<file path="src/rtl/instr_fetch_unit_if.sv">
// Fetch-unit bundle: instruction memory request/response channel, decode
// handshake and the pipeline control inputs that steer fetching.
interface instr_fetch_unit_if;
   logic        fetch_en;
   logic        redirect_valid;
   logic [31:0] redirect_pc;
   logic        imem_req_valid;
   logic        imem_req_ready;
   logic [31:0] imem_req_addr;
   logic        imem_rsp_valid;
   logic [31:0] imem_rsp_data;
   logic        if_valid;
   logic        if_ready;
   logic [31:0] if_pc;
   logic [31:0] if_instr;

   modport master (
      input  fetch_en, redirect_valid, redirect_pc,
      input  imem_req_ready, imem_rsp_valid, imem_rsp_data, if_ready,
      output imem_req_valid, imem_req_addr, if_valid, if_pc, if_instr
   );

   modport slave (
      output fetch_en, redirect_valid, redirect_pc,
      output imem_req_ready, imem_rsp_valid, imem_rsp_data, if_ready,
      input  imem_req_valid, imem_req_addr, if_valid, if_pc, if_instr
   );
endinterface

</file>
<file path="src/rtl/instr_fetch_unit.sv">
// RISC-V instruction fetch stage: in-order imem requests, a QDEPTH-entry
// instruction queue toward decode, and redirect flushing of stale responses.
module instr_fetch_unit_chk #(
   parameter int QDEPTH = 2
) (
   input logic clk,
   input logic rst_n,
   input logic push_s,
   input logic pop_s,
   input logic full_s
);
   a_no_overflow: assert property (@(posedge clk) disable iff (!rst_n)
      (push_s && full_s) |-> pop_s);
endmodule

module instr_fetch_unit #(
   parameter logic [31:0] RESET_PC = 32'h0000_0000,
   parameter int          QDEPTH   = 2
) (
   input logic               clk,
   input logic               rst_n,
   instr_fetch_unit_if.master fif
);
   localparam int PW = $clog2(QDEPTH);
   localparam int CW = $clog2(QDEPTH) + 1;
   localparam logic [CW-1:0] CW_ZERO  = {CW{1'b0}};
   localparam logic [CW-1:0] CW_ONE   = CW'(1'b1);
   localparam logic [CW-1:0] QDEPTH_C = CW'(QDEPTH);
   localparam logic [PW-1:0] PW_ZERO  = {PW{1'b0}};
   localparam logic [PW-1:0] PW_ONE   = PW'(1'b1);

   typedef enum logic [0:0] {FETCH = 1'b0, FLUSH = 1'b1} state_t;

   state_t        state_r, state_n_s;
   logic [31:0]   pc_r, pc_n_s;
   logic [CW-1:0] outstanding_r, outstanding_n_s;
   logic [CW-1:0] count_r, count_n_s;
   logic [CW-1:0] stale_r, stale_n_s;
   logic [CW-1:0] pending_s;
   logic [PW-1:0] head_r, head_n_s, tail_r, tail_n_s;
   logic [31:0]   q_pc_r    [QDEPTH];
   logic [31:0]   q_instr_r [QDEPTH];
   logic [CW:0]   inflight_s;
   logic [31:0]   rsp_pc_s;
   logic          pop_s, push_s, accept_s, req_valid_s;

   // Request issue, credit and queue push/pop qualification.
   always_comb begin
      pop_s = (count_r != CW_ZERO) && fif.if_ready;
      // A head popped this cycle frees its slot, which sustains one fetch per cycle.
      inflight_s  = {1'b0, outstanding_r} + {1'b0, count_r} - {{CW{1'b0}}, pop_s};
      req_valid_s = rst_n && (state_r == FETCH) && fif.fetch_en && !fif.redirect_valid &&
                    (inflight_s < {1'b0, QDEPTH_C});
      accept_s    = req_valid_s && fif.imem_req_ready;
      push_s      = fif.imem_rsp_valid && (state_r == FETCH) && !fif.redirect_valid;
      // The oldest outstanding request was issued outstanding_r words before pc_r.
      rsp_pc_s    = pc_r - {{(30-CW){1'b0}}, outstanding_r, 2'b00};
      pending_s   = outstanding_r + stale_r;
   end

   // Next-state logic for the FETCH/FLUSH controller, PC and queue pointers.
   always_comb begin
      state_n_s       = state_r;
      pc_n_s          = pc_r;
      outstanding_n_s = outstanding_r;
      count_n_s       = count_r;
      stale_n_s       = stale_r;
      head_n_s        = head_r;
      tail_n_s        = tail_r;
      if (fif.redirect_valid) begin
         pc_n_s          = {fif.redirect_pc[31:2], 2'b00};
         outstanding_n_s = CW_ZERO;
         count_n_s       = CW_ZERO;
         head_n_s        = PW_ZERO;
         tail_n_s        = PW_ZERO;
         stale_n_s       = (fif.imem_rsp_valid && (pending_s != CW_ZERO)) ? (pending_s - CW_ONE) : pending_s;
         state_n_s       = (stale_n_s != CW_ZERO) ? FLUSH : FETCH;
      end else begin
         case (state_r)
            FETCH: begin
               pc_n_s          = accept_s ? (pc_r + 32'd4) : pc_r;
               outstanding_n_s = outstanding_r + CW'(accept_s) - CW'(push_s);
               count_n_s       = count_r + CW'(push_s) - CW'(pop_s);
               head_n_s        = pop_s ? (head_r + PW_ONE) : head_r;
               tail_n_s        = push_s ? (tail_r + PW_ONE) : tail_r;
               state_n_s       = FETCH;
            end
            FLUSH: begin
               stale_n_s = (fif.imem_rsp_valid && (stale_r != CW_ZERO)) ? (stale_r - CW_ONE) : stale_r;
               state_n_s = (stale_n_s == CW_ZERO) ? FETCH : FLUSH;
            end
            default: begin
               state_n_s = FETCH;
            end
         endcase
      end
   end

   // Controller, PC and counter registers.
   always_ff @(posedge clk or negedge rst_n) begin
      if (!rst_n) begin
         state_r       <= FETCH;
         pc_r          <= RESET_PC;
         outstanding_r <= CW_ZERO;
         count_r       <= CW_ZERO;
         stale_r       <= CW_ZERO;
         head_r        <= PW_ZERO;
         tail_r        <= PW_ZERO;
      end else begin
         state_r       <= state_n_s;
         pc_r          <= pc_n_s;
         outstanding_r <= outstanding_n_s;
         count_r       <= count_n_s;
         stale_r       <= stale_n_s;
         head_r        <= head_n_s;
         tail_r        <= tail_n_s;
      end
   end

   // Instruction queue storage, written at the tail on each accepted response.
   always_ff @(posedge clk or negedge rst_n) begin
      if (!rst_n) begin
         for (int i = 0; i < QDEPTH; i++) begin
            q_pc_r[i]    <= 32'h0000_0000;
            q_instr_r[i] <= 32'h0000_0000;
         end
      end else if (push_s) begin
         q_pc_r[tail_r]    <= rsp_pc_s;
         q_instr_r[tail_r] <= fif.imem_rsp_data;
      end else begin
         q_pc_r[tail_r]    <= q_pc_r[tail_r];
         q_instr_r[tail_r] <= q_instr_r[tail_r];
      end
   end

   assign fif.imem_req_valid = req_valid_s;
   assign fif.imem_req_addr  = pc_r;
   assign fif.if_valid       = (count_r != CW_ZERO);
   assign fif.if_pc          = (count_r != CW_ZERO) ? q_pc_r[head_r] : 32'h0000_0000;
   assign fif.if_instr       = (count_r != CW_ZERO) ? q_instr_r[head_r] : 32'h0000_0000;

   instr_fetch_unit_chk #(.QDEPTH(QDEPTH)) u_chk (
      .clk    (clk),
      .rst_n  (rst_n),
      .push_s (push_s),
      .pop_s  (pop_s),
      .full_s (count_r == QDEPTH_C)
   );
endmodule

</file>
<file path="src/flat_wrapper.sv">
// flat-port wrapper written by rule: the top's interface ports become plain ports
module instr_fetch_unit_flat 
#(
   parameter logic [31:0] RESET_PC = 32'h0000_0000,
   parameter int          QDEPTH   = 2
)
  (clk, rst_n, fif_fetch_en, fif_redirect_valid, fif_redirect_pc, fif_imem_req_ready, fif_imem_rsp_valid, fif_imem_rsp_data, fif_if_ready, fif_imem_req_valid, fif_imem_req_addr, fif_if_valid, fif_if_pc, fif_if_instr);
  instr_fetch_unit_if fif_i ();
  input logic clk;
  input logic rst_n;
  input wire logic [$bits(fif_i.fetch_en)-1:0] fif_fetch_en;
  input wire logic [$bits(fif_i.redirect_valid)-1:0] fif_redirect_valid;
  input wire logic [$bits(fif_i.redirect_pc)-1:0] fif_redirect_pc;
  input wire logic [$bits(fif_i.imem_req_ready)-1:0] fif_imem_req_ready;
  input wire logic [$bits(fif_i.imem_rsp_valid)-1:0] fif_imem_rsp_valid;
  input wire logic [$bits(fif_i.imem_rsp_data)-1:0] fif_imem_rsp_data;
  input wire logic [$bits(fif_i.if_ready)-1:0] fif_if_ready;
  output wire logic [$bits(fif_i.imem_req_valid)-1:0] fif_imem_req_valid;
  output wire logic [$bits(fif_i.imem_req_addr)-1:0] fif_imem_req_addr;
  output wire logic [$bits(fif_i.if_valid)-1:0] fif_if_valid;
  output wire logic [$bits(fif_i.if_pc)-1:0] fif_if_pc;
  output wire logic [$bits(fif_i.if_instr)-1:0] fif_if_instr;
  assign fif_i.fetch_en = fif_fetch_en;
  assign fif_i.redirect_valid = fif_redirect_valid;
  assign fif_i.redirect_pc = fif_redirect_pc;
  assign fif_i.imem_req_ready = fif_imem_req_ready;
  assign fif_i.imem_rsp_valid = fif_imem_rsp_valid;
  assign fif_i.imem_rsp_data = fif_imem_rsp_data;
  assign fif_i.if_ready = fif_if_ready;
  assign fif_imem_req_valid = fif_i.imem_req_valid;
  assign fif_imem_req_addr = fif_i.imem_req_addr;
  assign fif_if_valid = fif_i.if_valid;
  assign fif_if_pc = fif_i.if_pc;
  assign fif_if_instr = fif_i.if_instr;
  instr_fetch_unit #(.RESET_PC(RESET_PC), .QDEPTH(QDEPTH)) u_core (.clk(clk), .rst_n(rst_n), .fif(fif_i));
endmodule
</file>
<file path="config.mk">
export PLATFORM = asap7
export DESIGN_NAME = instr_fetch_unit_flat
export DESIGN_NICKNAME = d
export VERILOG_FILES = /design/src/rtl/instr_fetch_unit_if.sv /design/src/rtl/instr_fetch_unit.sv /design/src/flat_wrapper.sv
export SDC_FILE = /design/constraint.sdc
export NUM_CORES = 1
export LEC_CHECK = 0
export BUFFER_PORTS_ARGS = -buffer_cell BUFx2_ASAP7_75t_R
export CORE_MARGIN = 0.75
export CORE_UTILIZATION = 40
export CORNER = BC
export DETAILED_ROUTE_END_ITERATION = 7
export PLACE_DENSITY_LB_ADDON = 0.05
export SETUP_SLACK_MARGIN = 10.0
export SYNTH_ARGS = -nofsm -noshare
export SYNTH_HDL_FRONTEND = slang
export SYNTH_SLANG_ARGS = --single-unit
</file>
<file path="constraint.sdc">
# times in ps, capacitances in fF
create_clock -name clk -period 440 [get_ports clk]
set_input_delay 132 -clock clk [delete_from_list [all_inputs] [get_ports clk]]
set_output_delay 132 -clock clk [all_outputs]
set_load 2 [all_outputs]
</file>
==> metrics.txt <==
routability cong. 0.5454; HPWL Detailed 2.002 mm; clock latency on the worst-skew pair 63 ps; total of max-cap violations 0; Sum Neg Setup Slack 0 ps; H-tree level count 4; first-pass GRT wire length 4.822 mm; routed via count 10230; Syn Std Cell Area 142.9 um2; Setup crit end kind primary output; initial drt markers 278; cells after synthesis 1044; Crit-path slowest cell DFFASRHQNx1; fmax 2551 MHz; Fill cells 1947; n_diodes 0; slowest stage delay, CP 60 ps; Netlist cell types 33; cell family with the largest share of critical-path delay flip-flops; Core Footprint 351.1 um2; Seq cells post-synth 167; reported leakage power 83.84 nW; Initial Utilization 0.4070; final worst path period need 391.9 ps; layout cell share with drive strength beyond 1 0.3253; num rows 69; mean post-synth cell area 0.1369 um2; pin count of the biggest net entering global routing 130; Nets 1390; worst-path cell chain NAND2x1, BUFx6f, OA211x2, BUFx2; post-synth top area share 0.4430; period utilization 0.8908; Layout area overhead 16.63%; synth top area cells DFFASRHQNx1 44%, AO21x1 9.5%, OA211x2 6.0%; post-synth top area cell DFFASRHQNx1; vias in the first global route 9414; drt wl/cell 2.118 um; Post-DRT Antenna Nets 0; Root Driver BUFx4; peak supply drop 0.003526 V; max-slew violation count 0; Worst-Margin Slew 299.8 ps; clk slew on worst S/H paths 13 ps; WS Path Type reg -> out; Pre-antenna DRT Iters 4; Worst setup SP type flip-flop; Hold WC Path Type reg -> reg; full die area 416.2 um2; Worst EP arrival 260 ps; CP Max Fanout 57; Req. time, crit path 308 ps; final WL 3.111 mm; status finished, final reports clean; vias per cell 6.967; RSZ-0062 raised after global routing false; Relative slew margins 0.06318; synth warn 1; Tot Pwr 2.572 mW; All-Layer GR Usage 0.09069; CTS tree built; Setup Fix Bufs, Post-CTS 0; post-cts sizing count 0; area taken by multi-input logic gates 67.96 um2; Clock Tree Buf Depth 2; Final Hold Viols 0; Buffers on Ports 164; CTS Buf Count 17; clk sinks 167; grt total ovfl 0; width of the chip 20.40 um; Die H 20.40 um; Reg area 63.31 um2; I/O Pins 169; CP bufs+invs 2; post-synthesis sequential area ratio 0.4430; final setup violation count 0; Setup Skew 3.805 ps; PwrDens 15430 nW/um2; cts hold-fix bufs 0; DRC viols 0
-- final timing paths --
check	start	endpoint	slack, ps	depth (start not counted)
worst min register to register	u_core.q_pc_r[32]	u_core.q_pc_r[32]	41	1
worst max-delay path	u_core.count_r[0]	fif_if_pc[15]	48	4
worst max register to register	u_core.outstanding_r[0]	u_core.q_pc_r[30]	116	8
max in group asynchronous	rst_n	u_core.q_instr_r[4]	208	3
min in group asynchronous	rst_n	u_core.stale_r[0]	89	2
worst min-delay path	u_core.q_pc_r[32]	u_core.q_pc_r[32]	41	1
-- logic make-up (layout without fill, tap and decap cells) --
logic type,count (synthesis),in the layout,share of synthesized area
simple gates,349,349,0.2229
compound gates,284,284,0.2077
buf+inv,203,323,0.08162
flops,167,167,0.4430
xor+xnor,38,38,0.04265
other cells,2,169,0.0006122
fa+ha+maj,1,1,0.001428
-- synthesized netlist by cell type, drive strengths merged --
cell	instances
AO31	6
NOR2	76
OA31	1
FA	1
OR3	18
AND3	21
XNOR2	35
AND4	19
TIELO	1
AOI22	1
AND2	87
NAND2	79
OR5	9
TIEHI	1
OA211	73
NOR3	3
BUF	90
XOR2	3
OR2	9
AND5	11
OAI21	8
AO32	13
INV	113
OA22	2
AOI21	7
AO221	7
AO22	5
AO21	155
DFFASRHQN	167
OR4	17
OA21	6
-- metrics by stage --
step                      hold slack [ps]    util  area [um2]  instances  worst slack, ps
final                               41.30  0.4747       166.7       1469            48.05
after global routing                43.40  0.4747       166.7       1469            36.28
after CTS                           41.74  0.4747       166.7       1469            48.56
after detailed placement            41.17  0.4595       161.3       1437            63.29
after global placement              40.75  0.4595       161.3       1437            62.42
after floorplan                     39.38       -       150.2       1211            70.69
-- worst register-to-register path: stages, from the launching register on --
cell	delay, ps
DFFASRHQNx1	67
INVx1	25
AND2x2	21
FAx1	18
INVx1	19
AND5x1	71
AND5x1	50
XNOR2x2	24
AO21x1	14
-- cell type report --
| class | count | share of cell area |
|---|---|---|
| Multi-Input combinational cell | 672 | 0.4078 |
| Sequential cell | 167 | 0.3798 |
| Timing Repair Buffer | 178 | 0.08232 |
| Tie cell | 169 | 0.04435 |
| Inverter | 113 | 0.02966 |
| Clock buffer | 24 | 0.02773 |
| Tap cell | 138 | 0.02414 |
| Clock inverter | 8 | 0.004199 |
-- placed cells by master (no fill, tap or decap), drive strengths merged, types with 19 or more instances in the layout --
master	count
DFFASRHQN	167
TIEHI	167
BUF	202
AND4	19
OA211	73
NAND2	79
AND2	87
XNOR2	35
AO21	155
INV	121
NOR2	76
AND3	21
-- routing by layer --
metal	wire length (um)	global-route usage
M2	1356	0.2250
M3	1449	0.1723
M4	232	0.02820
M5	73	0.02138
M6	0	0
M7	0	0
-- state kept, by name (all words and copies together) (netlist names) --
name and cells:
u_core.state_r 1, u_core.q_pc_r 64, u_core.head_r 1, u_core.tail_r 1, u_core.fif.imem_req_addr 30, u_core.stale_r 2, u_core.outstanding_r 2, u_core.count_r 2
u_core.q_instr_r 64
-- power by group --
group          total [mW]  internal (mW)  switching, mW
Combinational        1.01          0.556          0.454
Clock               0.530          0.302          0.227
Sequential           1.03          0.857          0.175
Power figures use the tool's default switching activity.
